**config.mk**
```make
export PLATFORM = ihp-sg13g2
export DESIGN_NAME = sha256_block_ctrl_flat
export DESIGN_NICKNAME = d
export VERILOG_FILES = /design/src/rtl/sha256_pkg.sv /design/src/rtl/sha256_block_ctrl_if.sv /design/src/rtl/sha256_digest_add.sv /design/src/rtl/sha256_block_ctrl.sv /design/src/flat_wrapper.sv
export SDC_FILE = /design/constraint.sdc
export NUM_CORES = 1
export LEC_CHECK = 0
export ABC_AREA = 1
export BUFFER_PORTS_ARGS = -buffer_cell sg13g2_buf_2
export CAP_MARGIN = 0
export CORE_MARGIN = 20
export CORE_UTILIZATION = 35
export CTS_CLUSTER_SIZE = 4
export DETAILED_ROUTE_END_ITERATION = 10
export SLEW_MARGIN = 40
export SYNTH_ARGS = -nofsm -noshare
export SYNTH_HDL_FRONTEND = slang
export SYNTH_SLANG_ARGS = --single-unit
export TNS_END_PERCENT = 20
```
**constraint.sdc**
```tcl
create_clock -name clk -period 5.5 [get_ports clk]
set_input_delay 1.375 -clock clk [delete_from_list [all_inputs] [get_ports clk]]
set_output_delay 1.375 -clock clk [all_outputs]
set_load 0.01 [all_outputs]
```
**src/rtl/sha256_pkg.sv**
```systemverilog
// rtl/sha256_pkg.sv - shared types, FSM states and fixed constants for the SHA-256 block controller
package sha256_pkg;

  typedef logic [31:0] word_t;

  typedef enum logic [1:0] {
    IDLE,
    LOAD,
    ROUND,
    UPDATE
  } state_t;

  localparam int NUM_ROUNDS = 64;
  localparam logic [5:0] LAST_ROUND = 6'(NUM_ROUNDS - 1);

  // Packed with element 0 in the top word so H0 lands in [255:224].
  localparam word_t [0:7] IV_256 = {
    32'h6a09e667, 32'hbb67ae85, 32'h3c6ef372, 32'ha54ff53a,
    32'h510e527f, 32'h9b05688c, 32'h1f83d9ab, 32'h5be0cd19
  };

  localparam word_t [0:7] IV_224 = {
    32'hc1059ed8, 32'h367cd507, 32'h3070dd17, 32'hf70e5939,
    32'hffc00b31, 32'h68581511, 32'h64f98fa7, 32'hbefa4fa4
  };

endpackage

```
**src/rtl/sha256_block_ctrl_if.sv**
```systemverilog
// rtl/sha256_block_ctrl_if.sv - block request, scheduler/core strobes and digest bus
// blk_sha224 exists only when SHA224_EN is defined.
interface sha256_block_ctrl_if;

  logic         blk_valid;
  logic         blk_first;
  logic         blk_ready;
`ifdef SHA224_EN
  logic         blk_sha224;
`endif
  logic         sched_load;
  logic         core_init;
  logic         round_en;
  logic [5:0]   round_idx;
  logic [255:0] work_in;
  logic [255:0] hash_state;
  logic         digest_valid;

  modport master (
    output blk_valid, blk_first,
`ifdef SHA224_EN
    output blk_sha224,
`endif
    output work_in,
    input  blk_ready, sched_load, core_init, round_en, round_idx, hash_state, digest_valid
  );

  modport slave (
    input  blk_valid, blk_first,
`ifdef SHA224_EN
    input  blk_sha224,
`endif
    input  work_in,
    output blk_ready, sched_load, core_init, round_en, round_idx, hash_state, digest_valid
  );

endinterface

```
**src/rtl/sha256_digest_add.sv**
```systemverilog
// rtl/sha256_digest_add.sv - eight independent mod-2^32 adds folding a..h into H0..H7
module sha256_digest_add
  import sha256_pkg::*;
(
  input  logic [255:0] hash_in,
  input  logic [255:0] work_in,
  output logic [255:0] sum
);

  always_comb begin
    sum = '0;
    for (int i = 0; i < 8; i++) begin
      sum[32*i +: 32] = word_t'(hash_in[32*i +: 32] + work_in[32*i +: 32]);
    end
  end

endmodule

```
**src/rtl/sha256_block_ctrl.sv**
```systemverilog
// rtl/sha256_block_ctrl.sv - per-block sequencer: load, 64 rounds, fold into running digest
// SHA224_EN adds blk_sha224 to select the SHA-224 IV on a first block.
module sha256_block_ctrl
  import sha256_pkg::*;
(
  input  logic                clk,
  input  logic                rst,
  sha256_block_ctrl_if.slave  bus
);

  state_t       state_q, state_d;
  logic [5:0]   round_idx_q, round_idx_d;
  logic [255:0] hash_q, hash_d;
  logic         digest_valid_q, digest_valid_d;
  logic [255:0] hash_sum;
  logic [255:0] iv_sel;
  logic         blk_ready, sched_load, core_init, round_en;

`ifdef SHA224_EN
  assign iv_sel = bus.blk_sha224 ? IV_224 : IV_256;
`else
  assign iv_sel = IV_256;
`endif

  sha256_digest_add u_add (
    .hash_in (hash_q),
    .work_in (bus.work_in),
    .sum     (hash_sum)
  );

  always_comb begin
    state_d        = state_q;
    round_idx_d    = round_idx_q;
    hash_d         = hash_q;
    digest_valid_d = 1'b0;
    blk_ready      = 1'b0;
    sched_load     = 1'b0;
    core_init      = 1'b0;
    round_en       = 1'b0;
    case (state_q)
      IDLE: begin
        blk_ready = 1'b1;
        if (bus.blk_valid) begin
          state_d = LOAD;
          if (bus.blk_first) hash_d = iv_sel;
        end
      end
      LOAD: begin
        sched_load  = 1'b1;
        core_init   = 1'b1;
        round_idx_d = '0;
        state_d     = ROUND;
      end
      ROUND: begin
        round_en = 1'b1;
        // Hold at the last round so the index never wraps before UPDATE.
        if (round_idx_q == LAST_ROUND) state_d = UPDATE;
        else round_idx_d = round_idx_q + 6'd1;
      end
      UPDATE: begin
        hash_d         = hash_sum;
        digest_valid_d = 1'b1;
        round_idx_d    = '0;
        state_d        = IDLE;
      end
      default: state_d = IDLE;
    endcase
  end

  always_ff @(posedge clk) begin
    if (rst) begin
      state_q        <= IDLE;
      round_idx_q    <= '0;
      hash_q         <= '0;
      digest_valid_q <= 1'b0;
    end else begin
      state_q        <= state_d;
      round_idx_q    <= round_idx_d;
      hash_q         <= hash_d;
      digest_valid_q <= digest_valid_d;
    end
  end

  assign bus.blk_ready    = blk_ready;
  assign bus.sched_load   = sched_load;
  assign bus.core_init    = core_init;
  assign bus.round_en     = round_en;
  assign bus.round_idx    = round_idx_q;
  assign bus.hash_state   = hash_q;
  assign bus.digest_valid = digest_valid_q;

endmodule

```
**src/flat_wrapper.sv**
```systemverilog
// flat-port wrapper written by rule: the top's interface ports become plain ports
module sha256_block_ctrl_flat import sha256_pkg::*;
  (clk, rst, bus_blk_valid, bus_blk_first, bus_work_in, bus_blk_ready, bus_sched_load, bus_core_init, bus_round_en, bus_round_idx, bus_hash_state, bus_digest_valid);
  sha256_block_ctrl_if bus_i ();
  input  logic clk;
  input  logic rst;
  input wire logic [$bits(bus_i.blk_valid)-1:0] bus_blk_valid;
  input wire logic [$bits(bus_i.blk_first)-1:0] bus_blk_first;
  input wire logic [$bits(bus_i.work_in)-1:0] bus_work_in;
  output wire logic [$bits(bus_i.blk_ready)-1:0] bus_blk_ready;
  output wire logic [$bits(bus_i.sched_load)-1:0] bus_sched_load;
  output wire logic [$bits(bus_i.core_init)-1:0] bus_core_init;
  output wire logic [$bits(bus_i.round_en)-1:0] bus_round_en;
  output wire logic [$bits(bus_i.round_idx)-1:0] bus_round_idx;
  output wire logic [$bits(bus_i.hash_state)-1:0] bus_hash_state;
  output wire logic [$bits(bus_i.digest_valid)-1:0] bus_digest_valid;
  assign bus_i.blk_valid = bus_blk_valid;
  assign bus_i.blk_first = bus_blk_first;
  assign bus_i.work_in = bus_work_in;
  assign bus_blk_ready = bus_i.blk_ready;
  assign bus_sched_load = bus_i.sched_load;
  assign bus_core_init = bus_i.core_init;
  assign bus_round_en = bus_i.round_en;
  assign bus_round_idx = bus_i.round_idx;
  assign bus_hash_state = bus_i.hash_state;
  assign bus_digest_valid = bus_i.digest_valid;
  sha256_block_ctrl u_core (.clk(clk), .rst(rst), .bus(bus_i));
endmodule
```
==> summary.txt, run 1 <==
Detailed routing
  – Starting DRC count in detailed routing: 870
  – Metal4 WL: 1720 um
  – Top Metal Used: Metal5
  – Final ANT Viol Nets: 0
  – Vias per Instance: 5.50
  – First-pass detailed-route iteration total: 5
  – Metal3 wire length: 47000 um
  – DR DRC count: 0
  – Wl on Metal2: 50600 um
  – DR vias: 20900
  – Final WL: 99500 um
  – Avg WL per Cell: 26.2 um

Pwr
  – Tot Pwr: 7230 uW
  – Power Density: 153 nW/um2
  – Clock share of power: 48.1%
  – Sequential power share: 39.5%
  – Pleak: 3.73 uW
  – Sw power: 1540 uW
  – VDD IR max: 3.20 mV
  – Net Sw Frac: 21.2%
  – Combinational Power Share: 12.4%
  – Internal Pwr Total: 5690 uW

GRT
  – Initial antenna violation count: 0
  – Tot GR Track Use: 9.66%
  – Overflow after GRT: 0
  – First-pass GRT wire length: 148000 um
  – Number of global-route vias before repair: 20800
  – Largest net degree at the start of global routing: 17

Run status
  – Status: complete, but fails checks
  – Failing checks: fanout limit

Layout
  – Fill cells: 6358
  – Layout Nets: 4050
  – Final Util: 46.0%
  – Storage cell area: 13000 um2
  – Share of cells above drive strength 1: 20.6%
  – Syn-to-layout area delta: 28.9%
  – Footprint of the multi-input gates: 20700 um2
  – # diodes: 0
  – Final Cell Area: 47200 um2

Run
  – Max-cap violations: 0

STA
  – Worst-Margin Slew: 348 ps
  – Relative slew slack: 86.1%
  – Final setup viols: 0
  – Clock Skew: 15.5 ps
  – Endpoints failing hold: 0
  – Fin crit period: 4070 ps
  – Final Slew Violations: 0
  – Unrepaired setup endpoints after global routing: false
  – Fmax achieved: 245 MHz
  – Pins over their fanout limit: 1
  – Period Utilization, post-route: 74.1%
  – Setup tns final: 0 ps

Placed design
  – Post-place instance area: 42800 um2
  – Final RePlAce weighted congestion: 0.625
  – Post-DP HPWL: 81800 um
  – Port Buffers: 526

Critical path
  – Most used cell, CP: nand2_2
  – Data required time of the critical path: 5710 ps
  – Critical Path Fanout Max: 4
  – Reg2Reg Depth: 37
  – Flop2flop setup slack: 2290 ps
  – CP Capture Type: flip-flop
  – FF-to-FF End: u_core.bus.hash_state[63]$_SDFFE_PP0P_
  – Slowest CP cell: nand3_1
  – Worst Setup EP: u_core.bus.hash_state[63]$_SDFFE_PP0P_
  – Crit Path Category: in2reg
  – CP arrival: 4290 ps
  – CP max stage delay: 150 ps
  – CP startpoint: bus_work_in[33]
  – R2R Path Start: u_core.bus.hash_state[33]$_SDFFE_PP0P_
  – Worst setup SP type: input port

Hold path
  – Worst hold path class: reg2reg

Logic synthesis
  – Post-synthesis mux area share: 0%
  – Post-synthesis sequential area ratio: 35.4%
  – Flip-flop and latch count after synthesis: 265
  – Post-synthesis compound-gate area fraction: 16.8%
  – Largest family of logic cells by synthesized area: simple AND/OR/NAND/NOR gates
  – Instance count of the mapped netlist: 2949
  – Post-synthesis xor/xnor area fraction: 6.94%
  – Mapped cell area: 36600 um2
  – Yosys cell types: 32
  – Synthesized area per cell: 12.4 um2
  – Simple-Gate Fraction of Synth Area: 32.9%
  – YS warnings: 1

Die
  – Core ar.: 103000 um2
  – Initial Utilization: 35.7%
  – IO Count: 527
  – Die Y: 363 um
  – Row Count: 84
  – N_taps: 0
  – Die area: 132000 um2
  – Die X: 363 um

Clock network
  – Max Buffers Root-to-Sink: 3
  – CTS HTree Levels: 4
  – Root buffer cell: buf_16
  – Hold_buf cts: 0
  – Clock-pin slew on the worst setup and hold paths: 20 ps
  – Post-CTS sizing: 0
  – TritonCTS clock tree: done
  – # clock sinks: 265
  – Num CTS Buffers: 84
  – Skew-Pair Late Insertion Delay: 340 ps
  – Post-CTS setup buffers: 0
[cells in the final DEF, fill, tap and decap left out, drive strengths merged]
| cell type | instances |
|---|---|
| a21o | 12 |
| a21oi | 417 |
| a221oi | 31 |
| a22oi | 5 |
| and2 | 14 |
| buf | 750 |
| dfrbpq | 265 |
| inv | 269 |
| nand2 | 760 |
| nand2b | 104 |
| nand3 | 197 |
| nand3b | 52 |
| nand4 | 5 |
| nor2 | 174 |
| nor2b | 45 |
| nor3 | 10 |
| o21ai | 187 |
| or2 | 66 |
| tiehi | 265 |
| xnor2 | 77 |
| xor2 | 98 |
[metal layers]
layer | vias to the layer above | global-route usage [%]
Metal1 | 11200 | -
Metal2 | 9428 | 22.5
Metal3 | 294 | 16.6
Metal5 | - | 0.0669
Metal4 | 4 | 0.0383
[area by class of cell]
type	instances	share of cell area [%]
multi-input combinational	2254	43.9
sequential	265	27.5
timing repair buffer	653	12.1
clock buffer	97	9.32
tie	265	4.07
inverter	267	3.08
clock inverter	2	0.0269
[worst max-delay path, delay by kind of cell]
family          cells  cell delay (ps)
compound gates      1               70
xor+xnor            1              130
buf+inv             1               60
simple gates       35             2650
[registers in the layout, summed over array words and instances (netlist names)]
| name | cells |
|---|---|
| u_core.bus.round_idx | 6 |
| u_core.bus.digest_valid | 1 |
| u_core.bus.hash_state | 256 |
| u_core.state_q | 2 |
[worst min path at each step]
stage                                               from                              endpoint  slack (ps)  cells after the start
finish              u_core.bus.round_idx[3]$_SDFFE_PP0P_  u_core.bus.round_idx[3]$_SDFFE_PP0P_         320                      2
global route        u_core.bus.round_idx[3]$_SDFFE_PP0P_  u_core.bus.round_idx[3]$_SDFFE_PP0P_         330                      2
CTS                 u_core.bus.round_idx[3]$_SDFFE_PP0P_  u_core.bus.round_idx[3]$_SDFFE_PP0P_         320                      2
detailed placement  u_core.bus.round_idx[3]$_SDFFE_PP0P_  u_core.bus.round_idx[3]$_SDFFE_PP0P_         310                      2
global placement    u_core.bus.round_idx[4]$_SDFFE_PP0P_  u_core.bus.round_idx[4]$_SDFFE_PP0P_         310                      2
floorplan           u_core.bus.round_idx[4]$_SDFFE_PP0P_  u_core.bus.round_idx[4]$_SDFFE_PP0P_         300                      2
[metrics by stage]
step | cells | worst slack (ps) | hold slack, ps
6_report | 3803 | 1430 | 319
5_1_grt | 3803 | 1160 | 334
4_1_cts | 3803 | 1500 | 317
3_5_place_dp | 3704 | 1150 | 313
3_3_place_gp | 3704 | 1210 | 306
2_1_floorplan | 3213 | 1640 | 305
[synthesized netlist by cell type (all sizes together)]
| library cell | count | area share (%) |
|---|---|---|
| inv | 267 | 4.0 |
| o21ai | 187 | 4.6 |
| a21oi | 417 | 10 |
| tiehi | 1 | 0.020 |
| or2 | 66 | 1.7 |
| and2 | 14 | 0.35 |
| nand4 | 5 | 0.15 |
| nor2b | 45 | 1.1 |
| xnor2 | 77 | 3.1 |
| nor2 | 174 | 3.5 |
| nor3 | 10 | 0.25 |
| xor2 | 98 | 3.9 |
| a21o | 12 | 0.42 |
| a221oi | 31 | 1.2 |
| nand2b | 104 | 3.0 |
| dfrbpq | 265 | 35 |
| a22oi | 5 | 0.15 |
| nand3 | 197 | 4.9 |
| nand3b | 52 | 1.8 |
| nand2 | 760 | 16 |
| buf | 162 | 3.9 |
[cell families (layout without fill, tap and decap cells)]
family          after synthesis  count (layout)
xor+xnor                    175             175
flops                       265             265
simple gates               1427            1427
other cells                   1             265
buf+inv                     429            1019
compound gates              652             652
[power by group through the flow]
stage,combinational (uW),sequential (uW),clock [uW]
global route,1010,2870,3600
floorplan,574,2870,0
global placement,889,2870,0
finish,900,2860,3480
detailed placement,897,2870,0
CTS,902,2860,3500
Power figures use the tool's default switching activity.
==> inputs of run 2 (changes only) <==
==> constraint.sdc (replaced) <==
create_clock -name clk -period 3.4 [get_ports clk]
set_input_delay 0.85 -clock clk [delete_from_list [all_inputs] [get_ports clk]]
set_output_delay 0.85 -clock clk [all_outputs]
set_load 0.01 [all_outputs]
==> run 2 against run 1 <==
The flow finishes with violations (fanout limit, setup timing). Design area increased by 4.1%. Final cell count increased by 6.8%. Critical endpoint is now u_core.bus.hash_state[113]$_SDFFE_PP0P_. Global-route usage increased by 0.22 points.
==> summary.txt, run 2 (same netlist as run 1, synthesis figures left out) <==
Die
  – IO Count: 527 (unchanged)
  – Core ar.: 103000 um2 (unchanged)
  – Die X: 363 um (unchanged)
  – N_taps: 0 (unchanged)
  – Initial Utilization: 35.7% (unchanged)
  – Row Count: 84 (unchanged)
  – Die area: 132000 um2 (unchanged)
  – Die Y: 363 um (unchanged)

Run status
  – Failing checks: fanout limit, setup timing (was fanout limit)
  – Status: complete, but fails checks (unchanged)

Layout
  – Syn-to-layout area delta: 34.2% (was 28.9%)
  – Commonest non-fill, non-tap cells in the layout: nand2_1, buf_2, a21oi_1, buf_1, inv_1 (was nand2_1, buf_2, a21oi_1, inv_1)
  – Share of cells above drive strength 1: 19.5% (was 20.6%)
  – Final Cell Area: 49200 um2 (was 47200 um2)
  – Storage cell area: 13000 um2 (unchanged)
  – Layout Nets: 4309 (was 4050)
  – Fill cells: 6373 (was 6358)
  – Largest register FFs: 256 (unchanged)
  – # diodes: 0 (unchanged)
  – Footprint of the multi-input gates: 20800 um2 (was 20700 um2)
  – Commonest non-fill, non-tap cell in the layout: nand2_1 (unchanged)

STA
  – Fin crit period: 3430 ps
  – Period Utilization, post-route: 101%
  – Endpoints failing hold: 0 (unchanged)
  – Clock Skew: 34.6 ps (was 15.5 ps)
  – Pins over their fanout limit: 1 (unchanged)
  – Final WS setup: -34.0 ps (was 1430 ps)
  – Setup tns final: -34.0 ps (was 0 ps)
  – Unrepaired setup endpoints after global routing: true (was false)
  – Relative slew slack: 85.2% (was 86.1%)
  – Fmax achieved: 291 MHz
  – Final setup viols: 1 (was 0)
  – Final Slew Violations: 0 (unchanged)
  – Worst-Margin Slew: 371 ps (was 348 ps)

Detailed routing
  – Final ANT Viol Nets: 0 (unchanged)
  – Starting DRC count in detailed routing: 1014 (was 870)
  – Metal4 WL: 2760 um (was 1720 um)
  – Final WL: 103000 um (was 99500 um)
  – Metal3 wire length: 48000 um (was 47000 um)
  – Wl on Metal2: 52200 um (was 50600 um)
  – First-pass detailed-route iteration total: 4 (was 5)
  – DR DRC count: 0 (unchanged)
  – Top Metal Used: Metal5 (unchanged)
  – DR vias: 22000 (was 20900)
  – Avg WL per Cell: 25.4 um (was 26.2 um)
  – Vias per Instance: 5.42 (was 5.50)

GRT
  – Number of global-route vias before repair: 21600 (was 20800)
  – Largest net degree at the start of global routing: 17 (unchanged)
  – First-pass GRT wire length: 152000 um (was 148000 um)
  – Overflow after GRT: 0 (unchanged)
  – Tot GR Track Use: 9.88% (was 9.66%)
  – Initial antenna violation count: 0 (unchanged)

Critical path
  – Data required time of the critical path: 3600 ps (was 5710 ps)
  – Flop2flop setup slack: 290 ps (was 2290 ps)
  – CP Capture Type: flip-flop (unchanged)
  – Most used cell, CP: buf_1 (was nand2_2)
  – Critical Path Fanout Max: 3 (was 4)
  – Slowest CP cell: xor2_1 (was nand3_1)
  – CP arrival: 3630 ps (was 4290 ps)
  – Crit Path Category: in2reg (unchanged)
  – CP max stage delay: 140 ps (was 150 ps)
  – Worst setup SP type: input port (unchanged)

Pwr
  – Power Density: 240 nW/um2 (was 153 nW/um2)
  – Tot Pwr: 11800 uW (was 7230 uW)
  – Pleak: 3.61 uW (was 3.73 uW)
  – VDD IR max: 4.75 mV (was 3.20 mV)

Placed design
  – Final RePlAce weighted congestion: 0.633 (was 0.625)
  – Port Buffers: 526 (unchanged)
  – Post-DP HPWL: 84600 um (was 81800 um)
  – Post-Place Setup Slack: -196 ps (was 1150 ps)
  – Post-place instance area: 44300 um2 (was 42800 um2)

Hold path
  – Worst hold path class: reg2reg (unchanged)

Clock network
  – Skew-Pair Late Insertion Delay: 350 ps (was 340 ps)
  – Num CTS Buffers: 84 (unchanged)
  – Clock-pin slew on the worst setup and hold paths: 20 ps (about the same)
  – Max Buffers Root-to-Sink: 3 (unchanged)
  – CTS HTree Levels: 4 (unchanged)
  – # clock sinks: 265 (unchanged)
  – Root buffer cell: buf_16 (unchanged)
  – TritonCTS clock tree: done (unchanged)
  – Hold_buf cts: 0 (unchanged)

Run
  – Max-cap violations: 0 (unchanged)
run 2: stage by stage:
| step | util [%] | std cells | hold slack [ps] |
|---|---|---|---|
| 6_report | 47.9 | 4062 | 303 |
| 5_1_grt | 47.9 | 4062 | 328 |
| 4_1_cts | 47.5 | 4013 | 306 |
| 3_5_place_dp | 43.2 | 3914 | 296 |
| 3_3_place_gp | 43.2 | 3914 | 295 |
| 2_1_floorplan | - | 3213 | 305 |
run 2: worst paths after layout:
kind | cells past startpoint | to | start
max | 40 | u_core.bus.hash_state[113]$_SDFFE_PP0P_ | bus_work_in[97]
min | 2 | u_core.bus.round_idx[4]$_SDFFE_PP0P_ | u_core.bus.round_idx[4]$_SDFFE_PP0P_
min reg2reg | 2 | u_core.bus.round_idx[4]$_SDFFE_PP0P_ | u_core.bus.round_idx[4]$_SDFFE_PP0P_
max reg2reg | 39 | u_core.bus.hash_state[113]$_SDFFE_PP0P_ | u_core.bus.hash_state[97]$_SDFFE_PP0P_
run 2: critical path, delay by kind of cell:
kind	cells	cell delay [ps]
compound gates	1	60
xor+xnor	1	140
buf+inv	20	1330
simple gates	18	1240
run 2: timing repair:
action	CTS	global route
resized for setup	0	10
setup endpoints to repair	0	15
setup buffers	0	49
run 2: cell type report:
class / instances / area share (%)
Tie cell: 265 / 3.91
Inverter: 267 / 2.96
Sequential cell: 265 / 26.4
Clock inverter: 2 / 0.0258
Clock buffer: 97 / 8.95
Timing Repair Buffer: 912 / 15.5
Multi-Input combinational cell: 2254 / 42.2
run 2: power breakdown:
part | internal, uW | total [uW] | switching, uW
logic | 659 | 1540 | 885
clock network | 4120 | 5610 | 1480
registers | 4480 | 4620 | 144
total | 9270 | 11800 | 2510
run 2: layer usage:
metal,GRT usage (%),up-vias
Metal3,16.9,372
Metal2,23.2,9930
Metal4,0.0798,5
Metal1,-,11700
Metal5,0,-
==> inputs of run 3 (changes only) <==
--- a/config.mk
+++ b/config.mk
@@ -7,11 +7,12 @@
 export LEC_CHECK = 0
 export ABC_AREA = 1
 export BUFFER_PORTS_ARGS = -buffer_cell sg13g2_buf_2
-export CAP_MARGIN = 0
+export CAP_MARGIN = 30
 export CORE_MARGIN = 20
 export CORE_UTILIZATION = 35
 export CTS_CLUSTER_SIZE = 4
 export DETAILED_ROUTE_END_ITERATION = 10
+export PLACE_DENSITY = 0.62
 export SLEW_MARGIN = 40
 export SYNTH_ARGS = -nofsm -noshare
 export SYNTH_HDL_FRONTEND = slang
==> run 3 against run 2 <==
The flow finishes with violations (fanout limit). Worst hold slack better by 1.8 ps. Critical path depth down 2. Sequential share of layout area up 0.14 points. Non-clock buffer count down 45. Count of clock-buffer cells in the layout unchanged.
==> summary.txt, run 3 (same netlist as run 1, synthesis figures left out) <==
Hold path
  – Worst hold path class: reg2reg (unchanged)
  – Hold path endpoint: u_core.bus.round_idx[4]$_SDFFE_PP0P_ (unchanged)
  – Hold path start: u_core.bus.round_idx[4]$_SDFFE_PP0P_ (unchanged)
  – WHS Path Cells: 2 (unchanged)

Detailed routing
  – First-pass detailed-route iteration total: 5 (was 4)
  – DR DRC count: 0 (unchanged)
  – Starting DRC count in detailed routing: 826 (was 1014)
  – DR vias: 21500 (was 22000)
  – Final ANT Viol Nets: 0 (unchanged)
  – Final WL: 101000 um (was 103000 um)
  – Avg WL per Cell: 25.3 um (was 25.4 um)
  – Vias per Instance: 5.35 (was 5.42)

Die
  – Row Count: 84 (unchanged)
  – IO Count: 527 (unchanged)
  – Die area: 132000 um2 (unchanged)
  – N_taps: 0 (unchanged)
  – Initial Utilization: 35.7% (unchanged)
  – Die X: 363 um (unchanged)
  – Core ar.: 103000 um2 (unchanged)
  – Die Y: 363 um (unchanged)

GRT
  – Number of global-route vias before repair: 21500 (was 21600)
  – First-pass GRT wire length: 150000 um (was 152000 um)
  – Tot GR Track Use: 9.78% (was 9.88%)
  – Overflow after GRT: 0 (unchanged)
  – Largest net degree at the start of global routing: 17 (unchanged)
  – Initial antenna violation count: 0 (unchanged)

STA
  – Final setup viols: 0 (was 1)
  – Worst-Margin Slew: 371 ps (about the same)
  – Final Slew Violations: 0 (unchanged)
  – Clock Skew: 7.80 ps (was 34.6 ps)
  – Fin crit period: 3270 ps (was 3430 ps)
  – Endpoints failing hold: 0 (unchanged)
  – Setup tns final: 0 ps (was -34.0 ps)
  – Unrepaired setup endpoints after global routing: true (unchanged)
  – Pins over their fanout limit: 1 (unchanged)
  – Fmax achieved: 306 MHz (was 291 MHz)
  – Period Utilization, post-route: 96.2% (was 101%)
  – Hold slack: 305 ps (was 303 ps)
  – Relative slew slack: 85.2% (about the same)

Critical path
  – FF-to-FF End: u_core.bus.hash_state[158]$_SDFFE_PP0P_ (was u_core.bus.hash_state[113]$_SDFFE_PP0P_)
  – CP arrival: 3470 ps (was 3630 ps)
  – Flop2flop setup slack: 460 ps (was 290 ps)
  – Data required time of the critical path: 3600 ps (about the same)
  – Critical Path Fanout Max: 2 (was 3)
  – Most used cell, CP: nand2_2 (was buf_1)
  – Reg2Reg Depth: 32 (was 39)
  – CP max stage delay: 140 ps (about the same)
  – Worst setup SP type: input port (unchanged)
  – Crit Path Category: in2reg (unchanged)
  – CP Capture Type: flip-flop (unchanged)
  – Slowest CP cell: nand3_1 (was xor2_1)
  – R2R Path Start: u_core.bus.hash_state[129]$_SDFFE_PP0P_ (was u_core.bus.hash_state[97]$_SDFFE_PP0P_)

Pwr
  – Internal Pwr Total: 9260 uW (was 9270 uW)
  – Clock share of power: 47.7% (was 47.6%)
  – Combinational Power Share: 13.0% (was 13.1%)
  – Sw power: 2500 uW (was 2510 uW)
  – Net Sw Frac: 21.2% (was 21.3%)
  – Tot Pwr: 11800 uW (about the same)
  – Power Density: 241 nW/um2 (was 240 nW/um2)
  – VDD IR max: 10.9 mV (was 4.75 mV)
  – Pleak: 3.60 uW (was 3.61 uW)
  – Sequential power share: 39.3% (about the same)

Placed design
  – Port Buffers: 526 (unchanged)
  – Post-DP HPWL: 83800 um (was 84600 um)
  – Dpl cells: 3902 (was 3914)
  – Final RePlAce weighted congestion: 0.628 (was 0.633)

Layout
  – Fill cells: 6500 (was 6373)
  – Syn-to-layout area delta: 33.5% (was 34.2%)
  – # diodes: 0 (unchanged)
  – Layout Nets: 4264 (was 4309)
  – Commonest non-fill, non-tap cells in the layout: nand2_1, buf_2, a21oi_1, buf_1 (was nand2_1, buf_2, a21oi_1, buf_1, inv_1)
  – Footprint of the multi-input gates: 20800 um2 (about the same)
  – Share of cells above drive strength 1: 20.1% (was 19.5%)
  – Storage cell area: 13000 um2 (unchanged)
  – Commonest non-fill, non-tap cell in the layout: nand2_1 (unchanged)
  – Final std cells w/o fill: 4017 (was 4062)
  – Largest register FFs: 256 (unchanged)

Clock network
  – # clock sinks: 265 (unchanged)
  – Clock-pin slew on the worst setup and hold paths: 20 ps (about the same)
  – CTS HTree Levels: 4 (unchanged)
  – Max Buffers Root-to-Sink: 3 (unchanged)
  – Num CTS Buffers: 84 (unchanged)
  – TritonCTS clock tree: done (unchanged)
  – Skew-Pair Late Insertion Delay: 330 ps (was 350 ps)
  – Root buffer cell: buf_16 (unchanged)

Run
  – Max-cap violations: 0 (unchanged)

Run status
  – Failing checks: fanout limit (was fanout limit, setup timing)
  – Status: complete, but fails checks (unchanged)
-- run 3: cell count changes in the layout (fill, tap and decap cells not counted), sizes merged --
cell / previous run / this run
buf: 1009 / 964
-- run 3: layout make-up --
class | instances | share of cell area, %
sequential | 265 | 26.6
tie | 265 | 3.93
multi-input combinational | 2254 | 42.6
timing repair buffer | 867 | 14.9
inverter | 267 | 2.98
clock inverter | 2 | 0.0260
clock buffer | 97 | 9.00
-- run 3: what timing repair did --
item,CTS,global route
hold buffers,0,0
setup endpoints to repair,0,22
setup buffers,0,16
hold endpoints to repair,0,0
resized for setup,0,22
-- run 3: how the worst max path moves through the flow --
stage                          start                                       to  slack, ps
floorplan            bus_work_in[33]   u_core.bus.hash_state[63]$_SDFFE_PP0P_         60
global placement     bus_work_in[97]  u_core.bus.hash_state[127]$_SDFFE_PP0P_       -160
detailed placement    bus_work_in[0]   u_core.bus.hash_state[31]$_SDFFE_PP0P_       -190
CTS                  bus_work_in[97]  u_core.bus.hash_state[127]$_SDFFE_PP0P_        190
global route        bus_work_in[129]  u_core.bus.hash_state[159]$_SDFFE_PP0P_       -130
finish               bus_work_in[97]  u_core.bus.hash_state[127]$_SDFFE_PP0P_        130
-- run 3: metal layers --
layer	vias up	track usage (%)	wire length [um]
Metal2	9585	23.0	52300
Metal3	306	16.6	46900
Metal1	11600	-	-
Metal4	4	0.134	2220
Metal5	-	0	38
-- run 3: power by group through the flow --
stage | Sequential (uW) | Combinational, uW | Clock [uW]
2_1_floorplan | 4640 | 929 | 0
3_3_place_gp | 4650 | 1500 | 0
3_5_place_dp | 4650 | 1510 | 0
4_1_cts | 4620 | 1520 | 5660
5_1_grt | 4640 | 1710 | 5810
6_report | 4620 | 1530 | 5610
-- run 3: stage by stage --
stage          setup slack [ps]  instance area, um2  utilization (%)
2_1_floorplan              63.8               38500                -
3_3_place_gp               -160               44300             43.1
3_5_place_dp               -189               44300             43.1
4_1_cts                     195               48700             47.4
5_1_grt                    -126               48900             47.7
6_report                    128               48900             47.7
-- run 3: critical path, delay by kind of cell --
kind | cells | cell delay, ps
and+or+nand+nor | 35 | 2400
buffers and inverters | 1 | 60
AOI/OAI and AO/OA | 1 | 70
xor gates and xnor gates | 1 | 130
